[src/rtl/k423_id_ibuf.sv]
// Decode-stage instruction buffer: circular FIFO of (pc, inst) pairs between IF and decode/EX,
// with optional zero-latency bypass when empty, plus flush and hazard-stall controls.
module k423_id_ibuf #(
    parameter int DEPTH  = 4,
    parameter int ADDR_W = 32,
    parameter int INST_W = 32,
    parameter int BYPASS = 1
) (
    input  logic                       clk_i,
    input  logic                       rst_i,
    input  logic                       flush_i,
    input  logic                       id_stall_i,
    input  logic                       if_stage_vld_i,
    output logic                       id_stage_rdy_o,
    input  logic [ADDR_W-1:0]          if_pc_i,
    input  logic [INST_W-1:0]          if_inst_i,
    output logic                       id_stage_vld_o,
    input  logic                       ex_stage_rdy_i,
    output logic [ADDR_W-1:0]          id_pc_o,
    output logic [INST_W-1:0]          id_inst_o,
    output logic [$clog2(DEPTH+1)-1:0] id_buf_cnt_o,
    output logic                       id_buf_full_o,
    output logic                       id_buf_empty_o
);

    localparam int PTR_W  = $clog2(DEPTH);
    localparam int CNT_W  = $clog2(DEPTH+1);
    localparam int ENT_W  = ADDR_W + INST_W;
    localparam bit BYP_EN = (BYPASS != 0);
    localparam logic [CNT_W-1:0] FULL_CNT = CNT_W'(DEPTH);

    logic [ENT_W-1:0] mem_q [DEPTH];
    logic [PTR_W-1:0] wp_q, wp_d;
    logic [PTR_W-1:0] rp_q, rp_d;
    logic [CNT_W-1:0] cnt_q, cnt_d;

    logic full, empty, kill;
    logic byp_sel, head_vld;
    logic in_fire, out_fire, thru;
    logic push, pop;
    logic [ENT_W-1:0] head_ent;

    assign full  = (cnt_q == FULL_CNT);
    assign empty = (cnt_q == '0);
    assign kill  = flush_i | rst_i;

    // Ready deliberately ignores ex_stage_rdy_i: no combinational ready path through the buffer.
    assign id_stage_rdy_o = ~full & ~kill;

    assign byp_sel  = BYP_EN & empty;
    assign head_vld = byp_sel ? if_stage_vld_i : ~empty;
    assign id_stage_vld_o = head_vld & ~id_stall_i & ~kill;

    assign head_ent  = byp_sel ? {if_pc_i, if_inst_i} : mem_q[rp_q];
    assign id_pc_o   = id_stage_vld_o ? head_ent[ENT_W-1:INST_W] : '0;
    assign id_inst_o = id_stage_vld_o ? head_ent[INST_W-1:0]     : '0;

    assign in_fire  = if_stage_vld_i & id_stage_rdy_o;
    assign out_fire = id_stage_vld_o & ex_stage_rdy_i;

    // A bypassed instruction goes straight through and never touches storage.
    assign thru = byp_sel & in_fire & out_fire;
    assign push = in_fire & ~thru;
    assign pop  = out_fire & ~thru;

    always_comb begin
        wp_d  = wp_q;
        rp_d  = rp_q;
        cnt_d = cnt_q;
        if (push) wp_d = wp_q + PTR_W'(1);
        if (pop)  rp_d = rp_q + PTR_W'(1);
        case ({push, pop})
            2'b10:   cnt_d = cnt_q + CNT_W'(1);
            2'b01:   cnt_d = cnt_q - CNT_W'(1);
            default: cnt_d = cnt_q;
        endcase
    end

    always_ff @(posedge clk_i) begin
        if (kill) begin
            wp_q  <= '0;
            rp_q  <= '0;
            cnt_q <= '0;
        end else begin
            wp_q  <= wp_d;
            rp_q  <= rp_d;
            cnt_q <= cnt_d;
        end
    end

    always_ff @(posedge clk_i) begin
        if (push) mem_q[wp_q] <= {if_pc_i, if_inst_i};
    end

    assign id_buf_cnt_o   = cnt_q;
    assign id_buf_full_o  = full;
    assign id_buf_empty_o = empty;

endmodule
[config.mk]
export PLATFORM = ihp-sg13g2
export DESIGN_NAME = k423_id_ibuf
export DESIGN_NICKNAME = d
export VERILOG_FILES = /design/src/rtl/k423_id_ibuf.sv
export SDC_FILE = /design/constraint.sdc
export NUM_CORES = 1
export LEC_CHECK = 0
export BUFFER_PORTS_ARGS = -buffer_cell sg13g2_buf_4
export CAP_MARGIN = 20
export CELL_PAD_IN_SITES_DETAIL_PLACEMENT = 1
export CELL_PAD_IN_SITES_GLOBAL_PLACEMENT = 1
export CORE_AREA = 30 30 239 242
export CTS_CLUSTER_DIAMETER = 150
export CTS_CLUSTER_SIZE = 5
export DETAILED_ROUTE_END_ITERATION = 7
export DIE_AREA = 0 0 269 272
export PLACE_DENSITY = 0.89
export SYNTH_ARGS = -nofsm -noshare
export SYNTH_HDL_FRONTEND = slang
export SYNTH_SLANG_ARGS = --single-unit
[constraint.sdc]
create_clock -name clk_i -period 2.4 [get_ports clk_i]
set_input_delay 0 -clock clk_i [delete_from_list [all_inputs] [get_ports clk_i]]
set_output_delay 0 -clock clk_i [all_outputs]
set_load 0.01 [all_outputs]
* Word-level counts from Yosys, hierarchy flattened
Memories as Yosys holds them, arrays and structs flattened. A register that Yosys moved wholly into a read port is not among the register bits.
Cells that the tools add are included.
** Operators by class
- Bitwise logic cells :: 15
- Add/sub/neg operators :: 4
- Equal/unequal tests :: 3
- Reductions and logical operators :: 2
- Mux-type cells :: 9
** Operators by type and width (number)
- two-way mux 32 bit :: 2
- two-way mux 64 bit :: 1
- AND 1 bit :: 9
- one-hot mux 3 bit (2 select lines) :: 1
- inverter 1 bit :: 5
- adder 2 x 1 -> 2 bit (second input constant) :: 2
- two-way mux 2 bit :: 2
- adder 3 x 1 -> 3 bit (second input constant) :: 1
- == test 3 bit (second input constant) :: 1
- zero test 3 bit :: 1
- two-way mux 1 bit :: 3
- subtractor 3 x 1 -> 3 bit (second input constant) :: 1
- == test 2 x 1 -> 1 bit (second input constant) :: 1
- == test 2 bit (second input constant) :: 1
- nonzero test 2 bit :: 1
- OR 1 bit :: 1
** Word-level totals
- Bits in registers :: 7
- Memories kept :: 1
- RAM bits :: 256
- Input port bits :: 70
- Output and inout bits :: 71
** Memories
- mem_q :: depth 4, width 64, read ports 1, clocked after Yosys merged registers in 1, write ports 1, RTL line 32 : logic [ENT_W-1:0] mem_q [DEPTH];

* Longest topological paths before layout
Gate-level depths: netlist of run 1.
- Depth in word-level cells :: 11
- Depth in mapped cells :: 8
- Mapped depth without buffers :: 4

* Worst setup path after synthesis of run 1
No wires, ideal clock.
- Path kind :: register to register
- Start point :: register cnt_q[2] (netlist: id_buf_cnt_o[2])
- End point :: memory mem_q[2][10] (netlist bit)
- Path slack :: 1.178 ns
- Data arrival time :: 1.100 ns
- Stages on the path, launching flop included :: 8
- Library setup time :: 0.122 ns
- Period minus slack after synthesis :: 1.222 ns
- Cells stage by stage :: dfrbpq_1 -> buf_16 -> nand2b_1 -> o21ai_1 -> and4_1 -> buf_8 -> buf_8 -> mux2_1
** On the way
- Cells in the longest elaborated chain, start to end :: 11
** RTL lines
- start: declaration :: RTL line 35 : logic [CNT_W-1:0] cnt_q, cnt_d;
- start signal: assignment :: RTL line 87 : cnt_q <= cnt_d;
- zero test 3 bit :: RTL line 44 : assign empty = (cnt_q == '0);
- inverter 1 bit :: RTL line 51 : assign head_vld = byp_sel ? if_stage_vld_i : ~empty;
- two-way mux 1 bit :: RTL line 51
- AND 1 bit (2 in series) :: RTL line 52 : assign id_stage_vld_o = head_vld & ~id_stall_i & ~kill;
- AND 1 bit :: RTL line 59 : assign out_fire = id_stage_vld_o & ex_stage_rdy_i;
- AND 1 bit :: RTL line 62 : assign thru = byp_sel & in_fire & out_fire;
- inverter 1 bit :: RTL line 63 : assign push = in_fire & ~thru;
- AND 1 bit (*) :: RTL line 63
- two-way mux 1 bit (*) :: RTL line 92 : if (push) mem_q[wp_q] <= {if_pc_i, if_inst_i};
- two-way mux 1 bit (not written as such) (*) :: RTL line 92
- end: declaration :: RTL line 32
Every way passes the cells marked *; elsewhere a longest branch is shown, timed or not.

* Worst setup path in the final report of run 1
- Start point :: register cnt_q[2] (netlist: id_buf_cnt_o[2])
- End point :: output port id_pc_o[7]
** On the way
- Cells in the longest elaborated chain, start to end :: 6
** RTL lines
- zero test 3 bit (*) :: RTL line 44
- inverter 1 bit :: RTL line 51
- two-way mux 1 bit :: RTL line 51
- AND 1 bit (2 in series) :: RTL line 52
- two-way mux 32 bit (*) :: RTL line 55 : assign id_pc_o = id_stage_vld_o ? head_ent[ENT_W-1:INST_W] : '0;
- end: declaration :: RTL line 19 : output logic [ADDR_W-1:0] id_pc_o,
Marks and branches as above.

==> impl_metrics.env, run 1 <==
export IMPL_run_status="complete, no violations"
export IMPL_io_buffers=140
export IMPL_synth_top_cell_by_area="dfrbpq_1"
export IMPL_hp_start="flush_i"
export IMPL_powerDensity_nw_per_um2=430.8
export IMPL_worstPathMaxFanout=8
export IMPL_clk_latency_ps=330
export IMPL_vias=8886
export IMPL_reg2reg_depth=6
export IMPL_ff2ff_setup_slack_ps=630
export IMPL_syn_area_per_cell_um2=25.70
export IMPL_hold_path_cell_count=5
export IMPL_reg2reg_to="mem_q[1][44]"
export IMPL_core_area_um2=44100
export IMPL_worstSetupPathType="reg2out"
export IMPL_chipWidth_um=269
export IMPL_fp_dieH_um=272
export IMPL_ys_seq_elements=265
export IMPL_p_leak_nw=958.0
export IMPL_drv_slew=0
export IMPL_via_per_inst=6.037
export IMPL_tns_ps=0
export IMPL_whs_ps=45.89
export IMPL_fillers=2312
export IMPL_numClockSinks=265
export IMPL_reg2reg_from="id_buf_cnt_o[0]"
export IMPL_slew_headroom=0.8182
export IMPL_whs_endpoint="wp_q[1]"
export IMPL_yosys_top_cells_area="dfrbpq_1, mux2_1, mux4_1, nand2_1, o21ai_1"
export IMPL_yosysMostFrequentCell="dfrbpq_1"
export IMPL_final_layout_size_suffix_gt1_frac=0.1502
export IMPL_cts_tree="built"
export IMPL_drtIter0Drc=534
export IMPL_rsz0062_at_grt="false"
export IMPL_postLayoutSetupSlackWorst_ps=329.7
export IMPL_drcViolationCount=0
export IMPL_route_antenna_remaining_nets=0
export IMPL_yosys_most_used_dff="dfrbpq_1"
export IMPL_syn2layout_area_growth_pct=32.15
export IMPL_pin_count=141
export IMPL_tightest_slew_ps=455.7
export IMPL_worstSetupEndpointType="output port"
export IMPL_critPathRequiredTime_ps=2400
export IMPL_dpl_worst_slack_ps=713.4
export IMPL_cts_resized_gates=0
export IMPL_syn_cell_area_um2=23230
export IMPL_grt_max_degree=9
export IMPL_ys_seq_area_frac=0.5588
export IMPL_hp_class="in2reg"
export IMPL_routedWlPerCell_um=36.16
export IMPL_fin_skew_ps=13.14
export IMPL_hpwl_um=35710
export IMPL_drt_pass1_iterations=5
export IMPL_gp_congestion=0.5270
export IMPL_grt_usage=0.09518
export IMPL_synth_commonest_cells="dfrbpq_1, mux2_1, nand2_1"
export IMPL_clockRootBuffer="buf_8"
export IMPL_drv_fanout=0
export IMPL_synth_top_area_frac=0.5588
export IMPL_grt_pass1_vias=9905
export IMPL_dieArea_um2=73170
export IMPL_path_clk_slew_ps=20
export IMPL_worst_ir_drop_vdd_mv=6.716
export IMPL_wl_um=53220
export IMPL_max_freq_mhz=483.0
export IMPL_antenna_found_initial=1
export IMPL_setup_viol=0
export IMPL_cp_startpoint="id_buf_cnt_o[2]"
export IMPL_htreeDepth=3
export IMPL_ys_warn_count=1
export IMPL_fin_crit_ps=2070
export IMPL_cap_violations=0
export IMPL_nets=1540
export IMPL_finalCritPeriodShare=0.8626
export IMPL_cts_buffer_depth=3
export IMPL_tap_cells=0
export IMPL_global_route_overflow_total=0
export IMPL_cp_start_kind="flip-flop"
export IMPL_rows=56
export IMPL_cts_buffers_inserted=62
export IMPL_grt_pass1_wl_um=79640
export IMPL_initial_core_util=0.5268
export IMPL_critPathArrivalTime_ps=2070
export IMPL_netlist_instances=904
export IMPL_hold_viol_final=0
export IMPL_synth_cell_types=29
## flip-flops by register name (all words and copies together), names as in the netlist, named ones only
| register | count |
|---|---|
| rp_q | 2 |
| id_buf_cnt_o | 3 |
| mem_q | 256 |
| wp_q | 2 |
## worst max path at each step
| stage | endpoint | slack [ps] |
|---|---|---|
| floorplan | mem_q[2][10] | 1180 |
| global placement | mem_q[1][48] | 750 |
| detailed placement | mem_q[0][37] | 710 |
| CTS | id_pc_o[2] | 350 |
| global route | id_inst_o[18] | 130 |
| finish | id_pc_o[7] | 330 |
## timing repair
item	4_1_cts	5_1_grt
endpoints found under the hold margin	259	0
setup endpoints to repair	0	0
setup buffers	0	0
hold buffers	66	0
## critical path, stage by stage, from the launching register on
cell	delay, ps
dfrbpq_1	190
buf_1	190
nor3_2	130
nor3_1	360
buf_1	310
buf_1	240
nand2_1	100
o21ai_1	80
buf_4	140
## routing by layer
| layer | up-vias | wire, um | track usage |
|---|---|---|---|
| Metal1 | 4427 | - | - |
| Metal2 | 4318 | 30720 | 0.2560 |
| Metal3 | 141 | 21600 | 0.1377 |
| Metal4 | 0 | 905 | 0.0005358 |
| Metal5 | - | 0 | 0 |
## kinds of logic (layout without fill, tap and decap cells)
logic type / Yosys count / in the layout / synth area share
buffers and inverters: 74 / 377 / 0.04803
muxes: 320 / 320 / 0.3049
other: 1 / 266 / 0.0003124
and+or+nand+nor: 169 / 169 / 0.05764
DFF: 265 / 265 / 0.5588
xor gates and xnor gates: 4 / 4 / 0.002499
AOI/OAI and AO/OA: 71 / 71 / 0.02780
## per-stage QoR
stage / power, mW / std cells / cell area (um2) / util
after global routing: 13.54 / 1472 / 30700 / 0.6962
after detailed placement: 7.952 / 1340 / 26870 / 0.6092
after floorplan: 7.609 / 1168 / 25150 / -
after CTS: 13.22 / 1471 / 30700 / 0.6961
final: 13.22 / 1472 / 30700 / 0.6962
after global placement: 7.897 / 1340 / 26870 / 0.6092
## placed cells by master, fill, tap and decap left out, drive strengths merged, types with 4 or more instances in the layout
| cell type | netlist | layout |
|---|---|---|
| inv | 4 | 4 |
| o21ai | 67 | 67 |
| nor2 | 9 | 9 |
| buf | 70 | 307 |
| mux2 | 256 | 256 |
| dlygate4sd3 | 0 | 66 |
| nor3 | 7 | 7 |
| nand2 | 130 | 130 |
| mux4 | 64 | 64 |
| xnor2 | 4 | 4 |
| tiehi | 1 | 265 |
| dfrbpq | 265 | 265 |
| nor4 | 4 | 4 |
## report_power, final
part / internal (mW) / switching [mW]
Sequential: 6.76 / 0.228
Combinational: 0.659 / 0.396
Clock: 3.63 / 1.55
## layout make-up
| class | count | area, um2 | area share |
|---|---|---|---|
| Multi-Input combinational cell | 564 | 9126 | 0.2973 |
| Sequential cell | 265 | 12980 | 0.4228 |
| Clock buffer | 65 | 2752 | 0.08965 |
| Inverter | 4 | 21.77 | 0.0007092 |
| Antenna cell | 1 | 5.443 | 0.0001773 |
| Tie cell | 265 | 1923 | 0.06264 |
| Timing Repair Buffer | 308 | 3890 | 0.1267 |
No activity file was read; power rests on OpenSTA's default activity.
==> run 2, diff against run 1 <==
--- a/config.mk
+++ b/config.mk
@@ -5,7 +5,7 @@
 export SDC_FILE = /design/constraint.sdc
 export NUM_CORES = 1
 export LEC_CHECK = 0
-export BUFFER_PORTS_ARGS = -buffer_cell sg13g2_buf_4
+export BUFFER_PORTS_ARGS = -buffer_cell sg13g2_buf_2
 export CAP_MARGIN = 20
 export CELL_PAD_IN_SITES_DETAIL_PLACEMENT = 1
 export CELL_PAD_IN_SITES_GLOBAL_PLACEMENT = 1
@@ -14,7 +14,7 @@
 export CTS_CLUSTER_SIZE = 5
 export DETAILED_ROUTE_END_ITERATION = 7
 export DIE_AREA = 0 0 269 272
-export PLACE_DENSITY = 0.89
+export PLACE_DENSITY_LB_ADDON = 0.1
 export SYNTH_ARGS = -nofsm -noshare
 export SYNTH_HDL_FRONTEND = slang
 export SYNTH_SLANG_ARGS = --single-unit
==> run 2 against run 1 <==
Critical path depth shrank 1. Global-route usage shrank 1.0 points. Sequential power is essentially flat. Clock skew shrank 2.1 ps. Sequential cell count is the same. Worst setup slack gained 41 ps. Non-clock buffer count is the same. Critical endpoint is now id_pc_o[5]. Largest power group unchanged. Highest routed layer unchanged.
==> impl_metrics.env, run 2 (synthesis gave the netlist of run 1 again) <==
export IMPL_run_status="complete, no violations"
export IMPL_cts_buffers_inserted=62
export IMPL_powerDensity_nw_per_um2=437.5
export IMPL_placed_cells=1342
export IMPL_critPathArrivalTime_ps=2030
export IMPL_rsz0062_at_grt="false"
export IMPL_core_area_um2=44100
export IMPL_reg2reg_depth=7
export IMPL_io_buffers=140
export IMPL_crit_chain="buf_1 > nor3_2 > nand3b_1 > buf_4 > buf_2 > o21ai_1 > buf_2"
export IMPL_chipWidth_um=269
export IMPL_final_cell_mix="dfrbpq_1, tiehi, mux2_1"
export IMPL_hpwl_um=34070
export IMPL_max_stage_delay_ps=480
export IMPL_instances_no_fill=1471
export IMPL_grt_max_degree=9
export IMPL_path_clk_slew_ps=20
export IMPL_num_antenna_cells=0
export IMPL_global_route_overflow_total=0
export IMPL_ff_latch_area_um2=12980
export IMPL_critPathRequiredTime_ps=2400
export IMPL_clockRootBuffer="buf_8"
export IMPL_grt_pass1_vias=9537
export IMPL_routedWlPerCell_um=32.16
export IMPL_worstSetupPathType="reg2out"
export IMPL_drv_fanout=0
export IMPL_initial_core_util=0.5268
export IMPL_tightest_slew_ps=481.8
export IMPL_numClockSinks=265
export IMPL_largest_register="mem_q"
export IMPL_path_buf_inv=4
export IMPL_final_layout_size_suffix_gt1_frac=0.1550
export IMPL_pin_count=141
export IMPL_via_per_inst=5.672
export IMPL_cp_startpoint="id_buf_cnt_o[2]"
export IMPL_p_total_mw=13.10
export IMPL_fin_area_um2=29950
export IMPL_grt_usage=0.08515
export IMPL_gp_congestion=0.5148
export IMPL_max_freq_mhz=492.8
export IMPL_antenna_found_initial=0
export IMPL_drv_slew=0
export IMPL_reg2reg_from="id_buf_cnt_o[1]"
export IMPL_setup_viol=0
export IMPL_wl_um=47310
export IMPL_clk_latency_ps=330
export IMPL_whs_endpoint="wp_q[1]"
export IMPL_hold_path_cell_count=5
export IMPL_nets=1540
export IMPL_cts_tree="built"
export IMPL_worst_ir_drop_vdd_mv=6.748
export IMPL_largest_register_ffs=256
export IMPL_route_antenna_remaining_nets=0
export IMPL_dieArea_um2=73170
export IMPL_syn2layout_area_growth_pct=28.92
export IMPL_fp_dieH_um=272
export IMPL_htreeDepth=3
export IMPL_slowest_stage="nand3b_1"
export IMPL_tap_cells=0
export IMPL_hold_viol_final=0
export IMPL_hp_class="in2reg"
export IMPL_drt_pass1_iterations=4
export IMPL_fin_crit_ps=2029
export IMPL_whs_ps=57.45
export IMPL_slew_headroom=0.8078
export IMPL_worstSetupEndpointType="output port"
export IMPL_finalCritPeriodShare=0.8455
export IMPL_worstPathMaxFanout=8
export IMPL_cp_top_family="simple AND/OR/NAND/NOR gates"
export IMPL_p_leak_nw=989.4
export IMPL_fin_skew_ps=11.04
export IMPL_drcViolationCount=0
export IMPL_reg2reg_to="mem_q[2][56]"
export IMPL_ff2ff_setup_slack_ps=660
export IMPL_fillers=2373
export IMPL_rows=56
export IMPL_hp_start="rst_i"
export IMPL_crit_top_cell="buf_2"
export IMPL_drtIter0Drc=317
export IMPL_multiInputGateArea_um2=9126
export IMPL_grt_pass1_wl_um=72370
export IMPL_cp_start_kind="flip-flop"
export IMPL_cts_buffer_depth=3
export IMPL_cts_setup_buffers=0
export IMPL_cap_violations=0
export IMPL_vias=8344
export IMPL_tns_ps=0
export IMPL_placed_area_um2=26150
## run 2: layout make-up
class / instances / area share
multi-input combinational: 564 / 0.3047
inverter: 4 / 0.0007270
tie: 265 / 0.06422
timing repair buffer: 308 / 0.1050
clock buffer: 65 / 0.09190
sequential: 265 / 0.4335
## run 2: timing repair
| action | in CTS | in global routing |
|---|---|---|
| endpoints found under the hold margin | 256 | 0 |
| gates resized for setup | 0 | 0 |
| setup endpoints to repair | 0 | 0 |
| hold buffers | 64 | 0 |
## run 2: worst max path at each step
stage / end / cells past startpoint
2_1_floorplan: mem_q[2][10] / 7
3_3_place_gp: mem_q[3][30] / 7
3_5_place_dp: mem_q[3][36] / 7
4_1_cts: id_pc_o[5] / 7
5_1_grt: id_inst_o[23] / 9
6_report: id_pc_o[5] / 7
## run 2: metal layers
layer | vias up | part of all wire | wire [um] | track usage
Metal5 | - | 0 | 0 | 0
Metal2 | 3853 | 0.57 | 26790 | 0.2217
Metal4 | 0 | 0.013 | 638 | 0
Metal1 | 4422 | - | - | -
Metal3 | 69 | 0.42 | 19880 | 0.1292
## run 2: tightest hold or removal path, cell delays in order
cell and delay, ps:
buf_2 60, nor2_1 100, nand2_1 60, a21oi_1 30, or2_1 90
## run 2: power by group
| part | switching, mW | internal [mW] |
|---|---|---|
| registers | 0.210 | 6.76 |
| logic | 0.348 | 0.623 |
| clock network | 1.53 | 3.63 |
## run 2: per-stage QoR
stage	setup WS, ps	utilization
finish	370.8	0.6792
global route	129.2	0.6792
CTS	312.6	0.6792
detailed placement	664.0	0.5931
global placement	700.3	0.5931
floorplan	1178	-
==> run 3, diff against run 2 <==
--- a/config.mk
+++ b/config.mk
@@ -9,11 +9,11 @@
 export CAP_MARGIN = 20
 export CELL_PAD_IN_SITES_DETAIL_PLACEMENT = 1
 export CELL_PAD_IN_SITES_GLOBAL_PLACEMENT = 1
-export CORE_AREA = 30 30 239 242
+export CORE_AREA = 30 30 247 250
 export CTS_CLUSTER_DIAMETER = 150
 export CTS_CLUSTER_SIZE = 5
 export DETAILED_ROUTE_END_ITERATION = 7
-export DIE_AREA = 0 0 269 272
+export DIE_AREA = 0 0 277 280
 export PLACE_DENSITY_LB_ADDON = 0.1
 export SYNTH_ARGS = -nofsm -noshare
 export SYNTH_HDL_FRONTEND = slang
==> constraint.sdc (replaced) <==
create_clock -name clk_i -period 2.08 [get_ports clk_i]
set_input_delay 0 -clock clk_i [delete_from_list [all_inputs] [get_ports clk_i]]
set_output_delay 0 -clock clk_i [all_outputs]
set_load 0.01 [all_outputs]
==> run 3 against run 2 <==
Sequential cell count unchanged. Register-to-register slack got worse by 140 ps. Largest power group unchanged. Sequential power rose by 15%. Critical endpoint is now id_inst_o[29]. Non-clock buffer count is 4 higher. Critical path type unchanged. Largest cell class unchanged. Final area increased by 0.30%. Hold slack got worse by 11 ps.
==> impl_metrics.env, run 3 (synthesis gave the netlist of run 1 again) <==
export IMPL_setup_viol=0
export IMPL_worstSetupEndpointType="output port"
export IMPL_dr_wl_metal4_um=112
export IMPL_hpwl_um=34520
export IMPL_vias=8237
export IMPL_instances_no_fill=1475
export IMPL_initial_core_util=0.4895
export IMPL_swShare=0.1575
export IMPL_path_clk_slew_ps=20
export IMPL_chipWidth_um=277
export IMPL_p_leak_nw=1200
export IMPL_intPower_mw=12.71
export IMPL_max_freq_mhz=534.6
export IMPL_pin_count=141
export IMPL_drv_fanout=0
export IMPL_wl_um=46190
export IMPL_grt_usage=0.07821
export IMPL_tns_ps=0
export IMPL_htreeDepth=3
export IMPL_largest_register_ffs=256
export IMPL_antenna_found_initial=0
export IMPL_cts_buffers_inserted=62
export IMPL_rsz0062_at_grt="false"
export IMPL_grt_max_degree=9
export IMPL_via_per_inst=5.584
export IMPL_power_frac_clock=0.394
export IMPL_tap_cells=0
export IMPL_num_antenna_cells=0
export IMPL_numClockSinks=265
export IMPL_gp_congestion=0.5239
export IMPL_worstPathMaxFanout=8
export IMPL_comb_power_share=0.073
export IMPL_ff2ff_setup_slack_ps=520
export IMPL_cap_violations=0
export IMPL_hold_viol_final=0
export IMPL_fin_crit_ps=1871
export IMPL_grt_pass1_wl_um=70290
export IMPL_clk_latency_ps=330
export IMPL_grt_pass1_vias=9457
export IMPL_syn2layout_area_growth_pct=29.30
export IMPL_cp_start_kind="flip-flop"
export IMPL_drcViolationCount=0
export IMPL_metal3RoutedLength_um=20220
export IMPL_largest_register="mem_q"
export IMPL_final_layout_size_suffix_gt1_frac=0.1580
export IMPL_post_route_util=0.6329
export IMPL_p_sw_mw=2.376
export IMPL_worst_ir_drop_vdd_mv=8.049
export IMPL_nets=1544
export IMPL_drv_slew=0
export IMPL_powerDensity_nw_per_um2=502.2
export IMPL_finalCritPeriodShare=0.8994
export IMPL_run_status="complete, no violations"
export IMPL_core_area_um2=47460
export IMPL_dieArea_um2=77560
export IMPL_worstSetupPathType="reg2out"
export IMPL_final_cell_mix="dfrbpq_1, tiehi, mux2_1"
export IMPL_fp_dieH_um=280
export IMPL_seqPwrFrac=0.532
export IMPL_clockRootBuffer="buf_8"
export IMPL_tightest_slew_ps=555.1
export IMPL_drt_metal2_wl_um=25850
export IMPL_critPathArrivalTime_ps=1870
export IMPL_critPathRequiredTime_ps=2080
export IMPL_io_buffers=140
export IMPL_placed_cells=1343
export IMPL_cts_buffer_depth=3
export IMPL_rows=58
export IMPL_routedWlPerCell_um=31.31
export IMPL_slew_headroom=0.7786
export IMPL_drtIter0Drc=246
export IMPL_hp_class="in2reg"
export IMPL_route_antenna_remaining_nets=0
export IMPL_cts_tree="built"
export IMPL_drt_pass1_iterations=4
export IMPL_global_route_overflow_total=0
export IMPL_fin_skew_ps=7.819
==> run 3: cell types whose count changed in the layout (fill, tap and decap cells not counted) <==
cell / before / now
buf_4: 4 / 8
buf_8: 10 / 12
buf_1: 83 / 82
buf_2: 156 / 155
==> run 3: worst paths after layout <==
kind	startpoint	endpoint	cells after the start
setup / recovery	id_buf_cnt_o[2]	id_inst_o[29]	8
hold / removal	id_stall_i	id_buf_cnt_o[0]	5
setup reg to reg	id_buf_cnt_o[0]	mem_q[1][7]	6
hold reg to reg	mem_q[1][4]	mem_q[1][4]	1
==> run 3: power groups by stage <==
stage	Sequential, mW	Combinational, mW	Clock, mW
3_3_place_gp	8.07	1.00	0
2_1_floorplan	7.99	0.790	0
6_report	8.03	1.11	5.95
3_5_place_dp	8.09	1.02	0
4_1_cts	8.04	1.11	6.00
5_1_grt	8.08	1.20	6.21
==> run 3: worst max-delay path, cell delays in order, from the launching register on <==
cell,delay [ps]
dfrbpq_1,180
buf_1,140
nor3_2,200
nand3b_1,170
buf_1,210
buf_2,180
buf_1,180
o21ai_1,160
buf_2,120
==> run 3: layer usage <==
layer	global-route usage	part of all wire	vias up
Metal4	0	0.0024	0
Metal5	0	0	-
Metal2	0.1965	0.56	3762
Metal3	0.1242	0.44	24
Metal1	-	-	4451
==> run 3: timing repair <==
item | CTS | global route
resized for setup | 0 | 1
setup buffers | 0 | 3
hold buffers | 64 | 0
hold endpoints to repair | 256 | 0
endpoints found under the setup margin | 0 | 8
==> run 3: layout make-up <==
type                       instances  area [um2]
clock buffer                      65        2752
timing repair buffer             312        3233
inverter                           4       21.77
sequential                       265       12980
multi-input combinational        564        9126
tie                              265        1923
fill                            2638       17420
==> run 3: per-stage QoR <==
step | power, mW | hold WS, ps | area (um2) | worst slack [ps]
after floorplan | 8.780 | 39.30 | 25150 | 858.0
after global placement | 9.072 | 228.2 | 26220 | 488.6
after detailed placement | 9.111 | 229.7 | 26220 | 451.0
after CTS | 15.15 | 20.78 | 30020 | 119.5
after global routing | 15.50 | 30.87 | 30040 | 0.02753
final | 15.09 | 46.54 | 30040 | 209.3
